$ cat src/rtl/display_mux.sv
// Time-multiplexed driver for a 4-digit common-anode seven-segment display.
// Optional leading-zero blanking is enabled by defining DISPLAY_LZB_EN.
module display_mux #(
    parameter int REFRESH_DIV = 100000,
    parameter int BLANK       = 16
) (
    input  logic        clk,
    input  logic        rst,
    input  logic [15:0] dato,
    input  logic        cargar,
    input  logic        habilitar,
    output logic [3:0]  ane,
    output logic [6:0]  seg,
    output logic        dp
);

    localparam int             CW      = (REFRESH_DIV > 1) ? $clog2(REFRESH_DIV) : 1;
    localparam logic [CW-1:0]  CNT_MAX = CW'(REFRESH_DIV - 1);
    localparam logic [CW-1:0]  BLANK_C = CW'(BLANK);

    logic [15:0]   dato_reg;
    logic [CW-1:0] cnt;
    logic [1:0]    idx;
    logic [3:0]    nibble;
    logic [6:0]    dec;
    logic          lz_dark;
    logic          dark;
    logic [3:0]    next_ane;
    logic [6:0]    next_seg;

    // Loading is independent of the scan so a reload never shifts digit timing.
    always_ff @(posedge clk or posedge rst) begin
        if (rst) begin
            dato_reg <= '0;
            cnt      <= '0;
            idx      <= '0;
        end else begin
            if (cargar) begin
                dato_reg <= dato;
            end
            if (cnt == CNT_MAX) begin
                cnt <= '0;
                idx <= idx + 2'd1;
            end else begin
                cnt <= cnt + CW'(1);
            end
        end
    end

    always_comb begin
        nibble = dato_reg[{idx, 2'b00} +: 4];
        case (nibble)
            4'h0:    dec = 7'b1000000;
            4'h1:    dec = 7'b1111001;
            4'h2:    dec = 7'b0100100;
            4'h3:    dec = 7'b0110000;
            4'h4:    dec = 7'b0011001;
            4'h5:    dec = 7'b0010010;
            4'h6:    dec = 7'b0000010;
            4'h7:    dec = 7'b1111000;
            4'h8:    dec = 7'b0000000;
            4'h9:    dec = 7'b0010000;
            4'hA:    dec = 7'b0001000;
            4'hB:    dec = 7'b0000011;
            4'hC:    dec = 7'b1000110;
            4'hD:    dec = 7'b0100001;
            4'hE:    dec = 7'b0000110;
            default: dec = 7'b0001110;
        endcase
    end

`ifdef DISPLAY_LZB_EN
    // A digit goes dark when it and every more significant nibble are zero.
    always_comb begin
        case (idx)
            2'd3:    lz_dark = (dato_reg[15:12] == 4'h0);
            2'd2:    lz_dark = (dato_reg[15:8] == 8'h00);
            2'd1:    lz_dark = (dato_reg[15:4] == 12'h000);
            default: lz_dark = 1'b0;
        endcase
    end
`else
    assign lz_dark = 1'b0;
`endif

    always_comb begin
        dark     = (cnt < BLANK_C) || !habilitar || lz_dark;
        next_ane = dark ? 4'b1111 : ~(4'b0001 << idx);
        next_seg = dark ? 7'b1111111 : dec;
    end

    always_ff @(posedge clk or posedge rst) begin
        if (rst) begin
            ane <= 4'b1111;
            seg <= 7'b1111111;
        end else begin
            ane <= next_ane;
            seg <= next_seg;
        end
    end

    assign dp = 1'b1;

endmodule

$ cat config.mk
export PLATFORM = asap7
export DESIGN_NAME = display_mux
export DESIGN_NICKNAME = d
export VERILOG_FILES = /design/src/rtl/display_mux.sv
export SDC_FILE = /design/constraint.sdc
export NUM_CORES = 1
export LEC_CHECK = 0
export BUFFER_PORTS_ARGS = -buffer_cell BUFx3_ASAP7_75t_R
export CAP_MARGIN = 25
export CORE_MARGIN = 0.75
export CORE_UTILIZATION = 63
export CORNER = BC
export CTS_CLUSTER_DIAMETER = 40
export DETAILED_ROUTE_END_ITERATION = 8
export PLACE_DENSITY = 0.92
export SLEW_MARGIN = 40
export SYNTH_ARGS = -nofsm -noshare
export SYNTH_HDL_FRONTEND = slang
export SYNTH_SLANG_ARGS = --single-unit
$ cat constraint.sdc
# times in ps, capacitances in fF
create_clock -name clk -period 360 [get_ports clk]
set_input_delay 0 -clock clk [delete_from_list [all_inputs] [get_ports clk]]
set_output_delay 0 -clock clk [all_outputs]
set_load 1 [all_outputs]
$ cat asap7_excerpts/config.mk
# From asap7/config.mk (excerpt)
# The design's config.mk overrides what is set with ?=.
export DONT_USE_CELLS          = *x1p*_ASAP7* *xp*_ASAP7*
export DONT_USE_CELLS          += SDF* ICG*
export MIN_ROUTING_LAYER       ?= M2
export MIN_CLK_ROUTING_LAYER   ?= M4
export MAX_ROUTING_LAYER       ?= M7
$ cat asap7_excerpts/tech.lef
# From asap7/lef/asap7_tech_1x_201209.lef (excerpt)
LAYER M1
  TYPE ROUTING ;
  DIRECTION VERTICAL ;
  PITCH 0.036 ;
  WIDTH 0.018 ;
END M1
LAYER M2
  TYPE ROUTING ;
  DIRECTION HORIZONTAL ;
  WIDTH 0.018 ;
  PITCH 0.045 0.036 ;
END M2
LAYER M3
  TYPE ROUTING ;
  DIRECTION VERTICAL ;
  PITCH 0.036 ;
  WIDTH 0.018 ;
END M3
LAYER M4
  TYPE ROUTING ;
  DIRECTION HORIZONTAL ;
  PITCH 0.048 ;
  WIDTH 0.024 ;
END M4
LAYER M5
  TYPE ROUTING ;
  DIRECTION VERTICAL ;
  PITCH 0.048 ;
  WIDTH 0.024 ;
END M5
LAYER M6
  TYPE ROUTING ;
  DIRECTION HORIZONTAL ;
  PITCH 0.064 ;
  WIDTH 0.032 ;
END M6
LAYER M7
  TYPE ROUTING ;
  DIRECTION VERTICAL ;
  PITCH 0.064 ;
  WIDTH 0.032 ;
  TYPE ROUTING ;
  DIRECTION VERTICAL ;
END M7
# From asap7/lef/asap7sc7p5t_28_R_1x_220121a.lef (excerpt)
SITE asap7sc7p5t
  CLASS CORE ;
  SIZE 0.054 BY 0.270 ;
END asap7sc7p5t
$ cat asap7_excerpts/setRC.tcl
# From asap7/setRC.tcl (excerpt)
# Resistance in kohm and capacitance in fF, per um of wire. Final timing uses extracted values instead.
set_layer_rc -layer M2 -resistance 4.62311E-02 -capacitance 1.84542E-01
set_layer_rc -layer M3 -resistance 3.63251E-02 -capacitance 1.53955E-01
set_layer_rc -layer M4 -resistance 2.03083E-02 -capacitance 1.89434E-01
set_layer_rc -layer M5 -resistance 1.93005E-02 -capacitance 1.71593E-01
set_layer_rc -layer M6 -resistance 1.18619E-02 -capacitance 1.76146E-01
set_layer_rc -layer M7 -resistance 1.25311E-02 -capacitance 1.47030E-01
set_wire_rc -signal -resistance 3.23151E-02 -capacitance 1.73323E-01
set_wire_rc -clock -resistance 5.13971E-02 -capacitance 1.44549E-01
$ cat asap7_excerpts/cells.lib
/* Parts of the Liberty data used for synthesis and timing (excerpt, values as in the source). It
   holds, for a selection of cell families, the type with the most instances after synthesis of run
   1. It also covers part of the worst setup path after synthesis of run 1. Some of that path's arcs
   have their delay table, with only the index points near the path's slews and loads. All files
   have the units and conditions of the first. Other cells, attributes and tables are omitted. */
/* asap7/lib/NLDM/asap7sc7p5t_INVBUF_RVT_FF_nldm_220122.lib.gz */
library (asap7sc7p5t_INVBUF_RVT_FF_nldm_211120) {
  delay_model : table_lookup;
  capacitive_load_unit (1,ff);
  leakage_power_unit : "1pW";
  time_unit : "1ps";
  voltage_unit : "1V";
  nom_temperature : 0;
  nom_voltage : 0.77;
  operating_conditions (PVT_0P77V_0C) {
    process : 1;
    temperature : 0;
    voltage : 0.77;
  }
  lu_table_template (delay_template_7x7_x1) {
    variable_1 : input_net_transition;
    variable_2 : total_output_net_capacitance;
  }
  cell (BUFx3_ASAP7_75t_R) {
    area : 0.08748;
    pin (Y) {
      direction : output;
      function : "A";
      timing () {
        related_pin : "A";
        timing_sense : positive_unate;
        timing_type : combinational;
        cell_fall (delay_template_7x7_x1) {
          index_1 ("5, 10, 20");
          index_2 ("1.44, 2.88, 5.76, 11.52");
          values ( \
            "12.1753, 13.7857, 16.5021, 21.2998", \
            "13.7892, 15.4008, 18.1104, 22.91", \
            "16.8735, 18.4813, 21.196, 26.0084" \
          );
        }
      }
    }
    pin (A) {
      direction : input;
      capacitance : 0.693513;
    }
  }
  cell (INVx1_ASAP7_75t_R) {
    area : 0.04374;
    leakage_power () {
      value : 32.6162;
    }
    pin (Y) {
      direction : output;
      function : "!A";
    }
    pin (A) {
      direction : input;
      capacitance : 0.683716;
    }
  }
}
/* asap7/lib/NLDM/asap7sc7p5t_SIMPLE_RVT_FF_nldm_211120.lib.gz */
library (asap7sc7p5t_SIMPLE_RVT_FF_nldm_250407) {
  lu_table_template (delay_template_7x7) {
    variable_1 : input_net_transition;
    variable_2 : total_output_net_capacitance;
  }
  cell (AND2x4_ASAP7_75t_R) {
    area : 0.1458;
    pin (Y) {
      direction : output;
      function : "(A * B)";
      timing () {
        related_pin : "B";
        timing_sense : positive_unate;
        timing_type : combinational;
        cell_rise (delay_template_7x7) {
          index_1 ("5, 10");
          index_2 ("2.88, 5.76");
          values ( \
            "14.0492, 16.5452", \
            "15.5063, 17.9984" \
          );
        }
      }
    }
    pin (A) {
      direction : input;
      capacitance : 1.12829;
    }
    pin (B) {
      direction : input;
      capacitance : 1.0873;
    }
  }
  cell (NAND2x1_ASAP7_75t_R) {
    area : 0.08748;
    cell_leakage_power : 73.0228;
    leakage_power () {
      value : 73.0228;
    }
    pin (Y) {
      direction : output;
      function : "(!A) + (!B)";
    }
    pin (A) {
      direction : input;
      capacitance : 1.07898;
    }
    pin (B) {
      direction : input;
      capacitance : 1.08055;
    }
  }
  cell (OR3x2_ASAP7_75t_R) {
    area : 0.10206;
    pin (Y) {
      direction : output;
      function : "(A) + (B) + (C)";
      timing () {
        related_pin : "A";
        timing_sense : positive_unate;
        timing_type : combinational;
        cell_fall (delay_template_7x7) {
          index_1 ("10, 20");
          index_2 ("1.44, 2.88, 5.76");
          values ( \
            "23.9562, 26.8677, 31.597", \
            "26.8068, 29.7121, 34.4338" \
          );
        }
      }
    }
    pin (A) {
      direction : input;
      capacitance : 0.654571;
    }
    pin (B) {
      direction : input;
      capacitance : 0.613134;
    }
    pin (C) {
      direction : input;
      capacitance : 0.643408;
    }
  }
  cell (XOR2x2_ASAP7_75t_R) {
    area : 0.16038;
    pin (Y) {
      direction : output;
      function : "(A * !B) + (!A * B)";
      timing () {
        related_pin : "B";
        timing_sense : non_unate;
        timing_type : combinational;
        cell_rise (delay_template_7x7) {
          index_1 ("10, 20");
          index_2 ("1.44, 2.88");
          values ( \
            "25.3921, 28.0178", \
            "28.3523, 30.9757" \
          );
        }
      }
    }
    pin (A) {
      direction : input;
      capacitance : 0.995826;
    }
    pin (B) {
      direction : input;
      capacitance : 1.08174;
    }
  }
}
/* asap7/lib/NLDM/asap7sc7p5t_SEQ_RVT_FF_nldm_220123.lib */
library (asap7sc7p5t_SEQ_RVT_FF_nldm_220123) {
  lu_table_template (delay_template_7x7) {
    variable_1 : input_net_transition;
    variable_2 : total_output_net_capacitance;
  }
  cell (DFFASRHQNx1_ASAP7_75t_R) {
    area : 0.37908;
    leakage_power () {
      value : 190.671;
    }
    pin (QN) {
      direction : output;
      function : "IQN";
      timing () {
        related_pin : "CLK";
        timing_sense : non_unate;
        timing_type : rising_edge;
        cell_fall (delay_template_7x7) {
          index_1 ("5, 10");
          index_2 ("2.88, 5.76");
          values ( \
            "46.7566, 56.3899", \
            "48.2945, 57.9249" \
          );
        }
      }
    }
    pin (CLK) {
      direction : input;
      capacitance : 0.503152;
    }
    pin (D) {
      direction : input;
      capacitance : 0.623429;
    }
    pin (RESETN) {
      direction : input;
      capacitance : 0.802909;
    }
    pin (SETN) {
      direction : input;
      capacitance : 1.16446;
    }
    ff (IQN,IQNN) {
      clear : "!SETN";
      clocked_on : "CLK";
      next_state : "!D";
      preset : "!RESETN";
    }
  }
}
; Use of the excerpt's cells after synthesis of run 1
[synth_cell_usage]
columns = cell_type, n, total_area_um2
row1 = DFFASRHQNx1, 46, 17.438
row2 = NAND2x1, 23, 2.012
row3 = INVx1, 18, 0.787
row4 = XOR2x2, 8, 1.283
row5 = AND2x4, 2, 0.292
row6 = OR3x2, 1, 0.102
row7 = BUFx3, 1, 0.087
row8 = other types (28), 112, 12.437
row9 = all cells, 211, 34.438

; Slew, load and delay along the worst setup path after synthesis of run 1
; OpenSTA, ideal clock, no wires.
[synth_launch]
kind = flip-flop to flip-flop
launch_clk_at_ps = 0.0
[synth_path_arcs]
columns = cell_type, pins, edge_in_out, input_transition_ps, load_cap_fF, cell_delay_ps
row1 = DFFASRHQNx1, CLK -> QN, rise -> fall, 0.0, 4.06, 49.2
row2 = OR5x1, A -> Y, fall -> fall, 32.4, 0.69, 31.3
row3 = BUFx3, A -> Y, fall -> fall, 11.4, 4.88, 17.7
row4 = OR3x2, A -> Y, fall -> fall, 11.4, 4.64, 30.2
row5 = OR3x1, B -> Y, fall -> fall, 18.3, 1.71, 25.4
row6 = XOR2x2, B -> Y, fall -> rise, 13.8, 1.09, 25.9
row7 = AND2x4, B -> Y, rise -> rise, 8.1, 0.62, 13.0
[synth_path_end]
arrival_time_ps = 192.6
required_time_ps = 345.4
path_slack_ps = 152.8

==> summary.md, run 1 <==
| Metric | Value |
|---|---|
| Final HPWL DP | 366.8 um |
| CTS Hold Buffers Added | 51 |
| Worst skew pair latency | 43 ps |
| Total core area | 53.54 um^2 |
| # setup viols final | 0 |
| Final #Nets | 364 |
| GR Util All Layers | 10.75% |
| Cell count after placement | 333 |
| Port bufs | 30 |
| Max-cap violation count | 0 |
| Reg2Reg Depth | 5 |
| Starting Density | 64.32% |
| Total wire length | 700 um |
| FF-to-FF setup slack | 123 ps |
| CP Class | flip-flop to flip-flop |
| Worst EP arrival | 265 ps |
| Crit path launch | idx[0] |
| Via density | 6.439 |
| Cell area after layout | 45.20 um^2 |
| Routed vias | 2569 |
| DRC Markers | 0 |
| FMAX | 4225 MHz |
| Synth unique cells | 35 |
| Die width | 8.893 um |
| Max FFs per register | 17 |
| Crit-path cells | INVx2, AO211x2, AND2x2, AND4x1, AO211x2 |
| Worst hold start | cargar |
| Max incr delay on CP | 81 ps |
| CTS resizes | 0 |
| Fin. max-slew vios | 0 |
| Max IR drop VDD | 0.002516 V |
| Drt pass-1 iters | 4 |
| Area after DPL | 39.82 um^2 |
| Row count | 27 |
| Class of the worst hold path | primary input to flip-flop |
| Hold Path Depth | 4 |
| H-tree levels | 2 |
| Crit-path slowest cell | DFFASRHQNx1 |
| Clk slew on worst S/H paths | 31 ps |
| Worst slew pin tran | 86.63 ps |
| RSZ-0062 raised after global routing | no |
| Layout cell share with drive strength beyond 1 | 46.96% |
| Commonest non-fill, non-tap cell in the layout | BUFx2 |
| RR Endpoint | seg[5] |
| Root buffer cell | BUFx2 |
| Global route overflow | 0 |
| P_leak | 22.86 nW |
| Ant. Diodes | 0 |
| CTS Buf Count | 5 |
| Data required time of the worst path | 388 ps |
| Die ar. | 79.09 um^2 |
| Post-Syn Area | 34.44 um^2 |
| Die Y | 8.893 um |
| Hold path endpoint | dato_reg[9] |
| Most frequent cells in the layout | BUFx2, TIEHIx1, DFFASRHQNx1 |
| Synthesized netlist cell count | 211 |
| Period Utilization, post-route | 65.74% |
| Util after Layout | 84.42% |
| Syn_area_per_cell | 0.1632 um^2 |
| Startpoint Class | flip-flop |
| Starting DRT DRC Count | 78 |
| Vias in the first global route | 2293 |
| Final hold violations | 0 |
| Skew final | 5.436 ps |
| Area Overhead vs Synth | 31.24% |
| Slew headroom | 72.93% |
| Pwr Density | 7924 mW/mm^2 |
| Clock Sink Count | 46 |
| Synth warnings | 1 |
| Antenna viol nets, final | 0 |
| #FFs+latches synth | 46 |
| I/O Pins | 32 |
| Finished Layout Cells | 399 |
| WL/cell | 1.754 um |
| CTS max path bufs | 2 |
| Min cycle time layout | 236.7 ps |
| Crit path max fanout | 14 |
| Outcome | finished clean |
| First-pass GRT wire length | 1056 um |
| CP dominant cell by count | AO211x2 |
| CTS tree | built |
| Post CTS Setup Buffer Count | 0 |
| GPL Wtd Cong | 0.5269 |
| FF-to-FF Start | idx[0] |
| Sequential area share after synthesis | 50.64% |
| Setup TNS | 0 ps |
| Largest net degree at the start of global routing | 33 |
| Critical Path Sink Type | flip-flop |
[power breakdown]
group	total [W]	switching (W)	internal, W
clock network	0.000116	0.0000636	0.0000522
registers	0.000160	0.00000688	0.000153
logic	0.0000820	0.0000369	0.0000452
total	0.000358	0.000107	0.000251
[layout make-up]
class | count | area (um^2)
Clock buffer | 7 | 0.7727
Tie cell | 47 | 2.056
Tap cell | 54 | 1.575
Sequential cell | 46 | 17.44
Multi-Input combinational cell | 135 | 15.12
Inverter | 20 | 0.9185
Timing Repair Buffer | 89 | 7.232
Fill cell | 201 | 8.340
Clock inverter | 1 | 0.08748
[synthesized netlist by cell type]
cell         number  share of area, %
BUFx10            1              0.59
OR4x2             2              0.68
AOI211x1          3               1.5
MAJx2             1              0.38
BUFx2             5               1.1
XOR2x2            8               3.7
AO221x1           2              0.85
AND4x1            6               1.8
OR2x2             4               1.0
BUFx6f            1              0.42
AO211x2           7               4.7
INVx2             1              0.17
DFFASRHQNx1      46                51
NAND3x1           1              0.47
AO21x1            3              0.76
NOR2x1            2              0.51
INVx3             1              0.21
OR3x1            13               3.3
TIEHIx1           1              0.13
OA211x2           7               2.4
OR3x2             1              0.30
INVx1            18               2.3
XNOR2x2           2              0.93
OR5x1             2              0.68
AND3x1            8               2.0
BUFx3             1              0.25
AO33x2            1              0.42
NAND2x1          23               5.8
OR4x1             2              0.59
BUFx4f            1              0.34
AND2x4            2              0.85
OAI21x1           6               2.0
OA21x2           16               4.7
AND5x1            1              0.34
AND2x2           12               3.0
[per-stage QoR]
| stage | hold WS (ps) | setup WS [ps] | total power [W] |
|---|---|---|---|
| floorplan | 4.427 | 152.8 | 0.0002109 |
| global placement | 15.10 | 139.3 | 0.0002254 |
| detailed placement | 15.26 | 136.2 | 0.0002262 |
| CTS | 2.566 | 130.2 | 0.0003514 |
| global route | 0.06433 | 116.3 | 0.0003676 |
| finish | 1.210 | 123.3 | 0.0003581 |
[per-layer routing]
metal | GRT usage, % | routed length [um] | vias up
M1 | - | - | 943
M2 | 22.61 | 217 | 1381
M3 | 24.00 | 387 | 224
M4 | 2.594 | 80 | 21
M5 | 2.941 | 14 | 0
M6 | 0 | 0 | 0
M7 | 0 | 0 | -
[critical path: cells and delay by family, from the launching register on]
| kind | cells | cell delay [ps] |
|---|---|---|
| AO/OA/AOI/OAI | 2 | 54 |
| buffers and inverters | 1 | 39 |
| flip-flops | 1 | 81 |
| AND/OR/NAND/NOR | 2 | 47 |
[how the worst max path moves through the flow]
stage,cells past startpoint,end
final,5,seg[5]
after global routing,5,seg[5]
after CTS,5,seg[5]
after detailed placement,5,seg[3]
after global placement,5,seg[3]
after floorplan,6,cnt[16]
[cells by family after synthesis]
family / after synthesis / synth area share [%]
adder cells (fa/ha/maj): 1 / 0.3810
buffers and inverters: 29 / 5.334
AO/OA/AOI/OAI: 45 / 17.44
XOR/XNOR: 10 / 4.657
AND/OR/NAND/NOR: 79 / 21.42
other: 1 / 0.1270
flip-flops: 46 / 50.64
(Power assumes the default switching activity.)
==> inputs of run 2 (changes only) <==
- CORE_UTILIZATION: 63 -> 53
- PLACE_DENSITY: 0.92 -> 0.83
- clock period: 360 -> 195 ps (I/O delays scaled with it)
==> run 2 against run 1 <==
  * Routed wire length decreased by 11%
  * Global-route usage is 1.3 points lower
  * Critical path depth increased by 1
  * Non-clock buffer count up 23
==> summary.md, run 2 (same netlist as run 1, synthesis figures left out) <==
| Metric | Value |
|---|---|
| Outcome | finished clean |
| Layout cell share with drive strength beyond 1 | 50.14% (+3.2 points) |
| Fillcell total | 276 (+37%) |
| GR Util All Layers | 9.419% (-1.3 points) |
| Total core area | 63.00 um^2 (+18%) |
| Starting DRT DRC Count | 35 (-55%) |
| FF-to-FF setup slack | 0.8 ps (-123 ps) |
| Total wire length | 626 um (-11%) |
| Row count | 29 (+7.4%) |
| Final hold violations | 0 (unchanged) |
| Clk slew on worst S/H paths | 30 ps (-2 ps) |
| Die width | 9.560 um (+7.5%) |
| Vias in the first global route | 2401 (+4.7%) |
| Max FFs per register | 17 (unchanged) |
| Skew final | 4.521 ps (-0.9151 ps) |
| Period Utilization, post-route | 99.61% (+34 points) |
| Startpoint Class | flip-flop |
| GPL Wtd Cong | 0.5750 (+9.1%) |
| Max IR drop VDD | 0.004418 V (+76%) |
| Fin. max-slew vios | 0 (unchanged) |
| Via density | 6.009 (-6.7%) |
| Worst skew pair latency | 41 ps (-2 ps) |
| Slew headroom | 78.00% (+5.1 points) |
| Most frequent cells in the layout | BUFx2, BUFx3, TIEHIx1 |
| Worst slew pin tran | 70.40 ps (-16.23 ps) |
| Worst hold start | dato[6] |
| CTS tree | built |
| Commonest non-fill, non-tap cell in the layout | BUFx2 |
| Die ar. | 91.39 um^2 (+16%) |
| CP Class | flip-flop to flip-flop |
| Clock Sink Count | 46 (unchanged) |
| H-tree levels | 2 (unchanged) |
| Hold path endpoint | dato_reg[6] |
| Dpl ws | 3.314 ps (-132.9 ps) |
| Worst EP arrival | 232 ps (-33 ps) |
| Class of the worst hold path | primary input to flip-flop |
| CTS Buf Count | 5 (unchanged) |
| Hold Path Depth | 5 (+1) |
| # setup viols final | 0 (unchanged) |
| Antenna viol nets, final | 0 (unchanged) |
| FMAX | 5149 MHz (+22%) |
| Hold_ws | 4.518 ps (+3.308 ps) |
| RR Endpoint | seg[3] |
| Area Overhead vs Synth | 36.41% |
| Data required time of the worst path | 233 ps (-155 ps) |
| Reg2Reg Depth | 6 (+1) |
| Root buffer cell | BUFx2 |
| FF-to-FF Start | idx[0] |
| Largest net degree at the start of global routing | 33 (unchanged) |
| Routed vias | 2554 (-0.58%) |
| Global route overflow | 0 (unchanged) |
| Die Y | 9.560 um (+7.5%) |
| Pwr Density | 13070 mW/mm^2 (+65%) |
| First-pass GRT wire length | 1079 um (+2.2%) |
| Setup slack after layout | 0.7698 ps (-122.6 ps) |
| RSZ-0062 raised after global routing | yes |
| Port bufs | 30 (unchanged) |
| Critical Path Sink Type | flip-flop |
| P_leak | 25.95 nW (+14%) |
| Final #Nets | 387 (+6.3%) |
| Crit path max fanout | 7 (-7) |
| WL/cell | 1.473 um (-16%) |
| Drt pass-1 iters | 4 (unchanged) |
| Max-cap violation count | 0 (unchanged) |
| Starting Density | 54.66% (-9.7 points) |
| CTS max path bufs | 2 (unchanged) |
| Final HPWL DP | 409.7 um (+12%) |
| I/O Pins | 32 (unchanged) |
| Ant. Diodes | 0 (unchanged) |
| Min cycle time layout | 194.2 ps (-42.44 ps) |
| DRC Markers | 0 (unchanged) |
[run 2: changes by cell type in the layout (fill, tap and decap cells not counted)]
cell    before  now
AND2x2      12   11
BUFx3       31   57
AND2x4       2    3
BUFx6f       4    1
INVx3        1    3
INVx2        1    0
BUFx12       1    0
INVx4        1    0
[run 2: layout make-up]
type / instances / area [um^2] / share of cell area [%]
repair buffers: 112 / 9.069 / 19.30
flip-flops and latches: 46 / 17.44 / 37.12
inverters: 20 / 0.9331 / 1.986
clock inverters: 1 / 0.07290 / 0.1552
well taps: 58 / 1.691 / 3.600
multi-input cells: 135 / 15.18 / 32.31
tie cells: 47 / 2.056 / 4.376
clock buffers: 6 / 0.5395 / 1.148
[run 2: how the worst max path moves through the flow]
stage	start	endpoint	slack (ps)	depth (start not counted)
after floorplan	cnt[0]	cnt[16]	-12	6
after global placement	idx[0]	seg[3]	5	6
after detailed placement	idx[0]	seg[3]	3	6
after CTS	idx[0]	seg[5]	0.07	6
after global routing	idx[0]	seg[0]	-5	6
final	idx[0]	seg[3]	0.8	6
[run 2: worst max-delay path: stages, from the launching register on]
cell	delay, ps
DFFASRHQNx1	50
BUFx6f	19
AND2x4	16
AO211x2	21
OA211x2	30
OA211x2	23
OR4x2	31
[run 2: per-stage QoR]
stage	TNS [ps]	total power [W]	std cells	utilization (%)	area, um^2
after CTS	0	0.0006112	421	73.89	46.55
after global routing	-14.07	0.0006337	425	74.57	46.98
after floorplan	-19.49	0.0003893	257	-	36.45
final	0	0.0006141	425	74.57	46.98
after detailed placement	0	0.0004186	359	66.54	41.92
after global placement	0	0.0004166	359	66.54	41.92
[run 2: layer usage]
layer | wire, um | vias to the layer above | track usage (%) | part of all wire (%)
M3 | 339 | 121 | 20.28 | 54
M4 | 46 | 17 | 1.884 | 7.3
M7 | 0 | - | 0 | 0
M1 | - | 988 | - | -
M2 | 224 | 1428 | 20.50 | 36
M6 | 0 | 0 | 0 | 0
M5 | 16 | 0 | 3.077 | 2.6
[run 2: timing repair]
item                                    4_1_cts  5_1_grt
pin swaps                                     1        4
endpoints found under the setup margin        2        6
hold endpoints to repair                     38        0
hold buffers                                 54        0
cloned                                        1        0
gates resized for setup                       1        2
setup buffers                                 0        4
[run 2: where the power goes]
| part | switching [W] | leakage (nW) | internal, W |
|---|---|---|---|
| sequential | 0.0000127 | 5.33 | 0.000283 |
| clock | 0.000110 | 0.419 | 0.0000609 |
| combinational | 0.0000655 | 20.2 | 0.0000821 |
==> inputs of run 3 (changes only) <==
- CORE_MARGIN: 0.75 -> default
- PLACE_DENSITY: 0.83 -> 0.86
==> run 3 against run 2 <==
  * The flow now finishes with violations (negative setup slack)
  * Register-to-register slack worse by 2 ps
  * Core utilization up 1.1 points
  * Sequential power about the same
  * Sequential share of layout area decreased by 0.30 points
  * Routed wire length is 3.4% higher
  * Critical path type unchanged
  * Largest cell class unchanged
==> summary.md, run 3 (same netlist as run 1, synthesis figures left out) <==
| Metric | Value |
|---|---|
| Outcome | finished, violations left |
| Violated checks | negative setup slack |
| Skew final | 5.395 ps (+0.8740 ps) |
| Data required time of the worst path | 233 ps (about the same) |
| Crit path launch | idx[0] |
| RR Endpoint | seg[1] |
| Class of the worst hold path | primary input to flip-flop |
| Most frequent cells in the layout | BUFx3, BUFx2, TIEHIx1 |
| Crit-path cells | BUFx3, AND2x4, AO211x2, OA211x2, AO33x2, AO221x1 |
| CP Class | flip-flop to flip-flop |
| WL/cell | 1.522 um (+3.4%) |
| Port bufs | 30 (unchanged) |
| Antenna viol nets, final | 0 (unchanged) |
| Final hold violations | 0 (unchanged) |
| Max FFs per register | 17 (unchanged) |
| Sw Pwr | 0.0001941 W (+3.3%) |
| Crit path max fanout | 6 (-1) |
| DRC Markers | 0 (unchanged) |
| Clk slew on worst S/H paths | 32 ps (+2 ps) |
| Area Overhead vs Synth | 37.51% |
| First-pass GRT wire length | 1118 um (+3.6%) |
| Period Utilization, post-route | 100.8% (+1.2 points) |
| Commonest non-fill, non-tap cell in the layout | BUFx3 |
| GR Util All Layers | 8.592% (-0.83 points) |
| Dpl ws | 3.798 ps (+0.4841 ps) |
| RSZ-0062 raised after global routing | yes |
| CTS max path bufs | 2 (unchanged) |
| Register share of total power | 45.0% (-3.2 points) |
| Slew headroom | 63.48% (-15 points) |
| Clock power share | 32.5% (+4.7 points) |
| Final #Nets | 386 (-0.26%) |
| Critical Path Sink Type | flip-flop |
| FMAX | 5089 MHz (-1.2%) |
| Die width | 10.06 um (+5.2%) |
| Layout cell share with drive strength beyond 1 | 50.41% (+0.27 points) |
| Worst EP arrival | 234 ps (+2 ps) |
| Fin. max-slew vios | 0 (unchanged) |
| Max IR drop VDD | 0.005006 V (+13%) |
| CTS Buf Count | 5 (unchanged) |
| Total wire length | 647 um (+3.4%) |
| Vias in the first global route | 2503 (+4.2%) |
| FF-to-FF Start | idx[0] |
| Fillcell total | 273 (-1.1%) |
| Reg2Reg Depth | 6 (unchanged) |
| Crit path capture | seg[1] |
| Worst hold start | dato[3] |
| Gate power share | 22.5% (-1.5 points) |
| Via density | 5.993 (-0.27%) |
| Starting Density | 55.03% (+0.37 points) |
| Largest net degree at the start of global routing | 33 (unchanged) |
| Finished Layout Cells | 425 (unchanged) |
| Setup slack after layout | -1.493 ps (-2.263 ps) |
| Startpoint Class | flip-flop |
| Drt pass-1 iters | 3 (-1) |
| Worst slew pin tran | 116.9 ps (+46.47 ps) |
| I/O Pins | 32 (unchanged) |
| Global route overflow | 0 (unchanged) |
| Die ar. | 101.2 um^2 (+11%) |
| Min cycle time layout | 196.5 ps (+2.263 ps) |
| Row count | 29 (unchanged) |
| Cell count after placement | 361 (+0.56%) |
| Pwr Density | 13860 mW/mm^2 (+6.0%) |
| H-tree levels | 2 (unchanged) |
| P_int | 0.0004623 W (+8.5%) |
| Crit-path slowest cell | DFFASRHQNx1 |
| Starting DRT DRC Count | 30 (-14%) |
| FF-to-FF setup slack | -1 ps (-2 ps) |
| Die Y | 10.06 um (+5.2%) |
| Worst skew pair latency | 43 ps (+2 ps) |
| Final HPWL DP | 418.9 um (+2.2%) |
| Max-cap violation count | 0 (unchanged) |
| Max incr delay on CP | 52 ps (+2 ps) |
| CTS tree | built |
| Clock Sink Count | 46 (unchanged) |
| Total core area | 62.58 um^2 (-0.67%) |
| Switching portion of total power | 29.57% (-1.0 points) |
| Routed vias | 2547 (-0.27%) |
| # setup viols final | 4 (+4) |
| GPL Wtd Cong | 0.5394 (-6.2%) |
| Ant. Diodes | 0 (unchanged) |
| Hold_ws | 3.158 ps (-1.359 ps) |
| Root buffer cell | BUFx2 |
| P_leak | 26.68 nW (+2.8%) |
==> run 3: layout make-up <==
cell class | count | area, um^2 | area share [%]
clock buffers | 7 | 0.7727 | 1.632
clock inverters | 1 | 0.08748 | 0.1847
inverters | 20 | 0.9331 | 1.970
multi-input cells | 135 | 15.35 | 32.42
flip-flops and latches | 46 | 17.44 | 36.82
well taps | 58 | 1.691 | 3.571
tie cells | 47 | 2.056 | 4.341
repair buffers | 111 | 9.025 | 19.06
==> run 3: power by group through the flow <==
stage               registers [W]  clock network (W)   logic, W
detailed placement       0.000303                  0   0.000115
CTS                      0.000295           0.000214   0.000143
global placement         0.000303                  0   0.000114
global route             0.000297           0.000223   0.000155
floorplan                0.000302                  0  0.0000870
finish                   0.000296           0.000213   0.000148
==> run 3: how the worst min path moves through the flow <==
stage,slack [ps],to,cells after the start
finish,3,dato_reg[3],5
global route,2,dato_reg[3],5
CTS,2,dato_reg[7],5
detailed placement,15,dato_reg[3],2
global placement,15,dato_reg[4],2
floorplan,4,dato_reg[13],1
==> run 3: routing by layer <==
| metal | global-route usage (%) | wire length, um | up-vias |
|---|---|---|---|
| M5 | 2.832 | 20 | 0 |
| M4 | 2.514 | 53 | 19 |
| M3 | 18.51 | 355 | 121 |
| M1 | - | - | 987 |
| M6 | 0 | 0 | 0 |
| M7 | 0 | 0 | - |
| M2 | 17.99 | 218 | 1420 |
==> run 3: stage by stage <==
step | utilization (%) | area, um^2 | power (W) | TNS [ps]
4_1_cts | 75.12 | 47.01 | 0.0006515 | -0.2562
5_1_grt | 75.68 | 47.36 | 0.0006746 | -19.46
2_1_floorplan | - | 36.45 | 0.0003893 | -19.49
3_3_place_gp | 67.26 | 42.09 | 0.0004171 | 0
6_report | 75.68 | 47.36 | 0.0006564 | -4.928
3_5_place_dp | 67.26 | 42.09 | 0.0004188 | 0
==> run 3: critical path: cells and delay by family, from the launching register on <==
| family | cells | cell delay [ps] |
|---|---|---|
| AO/OA/AOI/OAI | 4 | 99 |
| buffers and inverters | 1 | 23 |
| flip-flops | 1 | 52 |
| AND/OR/NAND/NOR | 1 | 17 |
==> run 3: what timing repair did <==
action,in CTS,in global routing
gates cloned,1,0
setup buffers,2,2
hold endpoints to repair,38,0
gates resized for setup,3,3
hold buffers,51,0
pin swaps,3,11
setup endpoints to repair,4,9
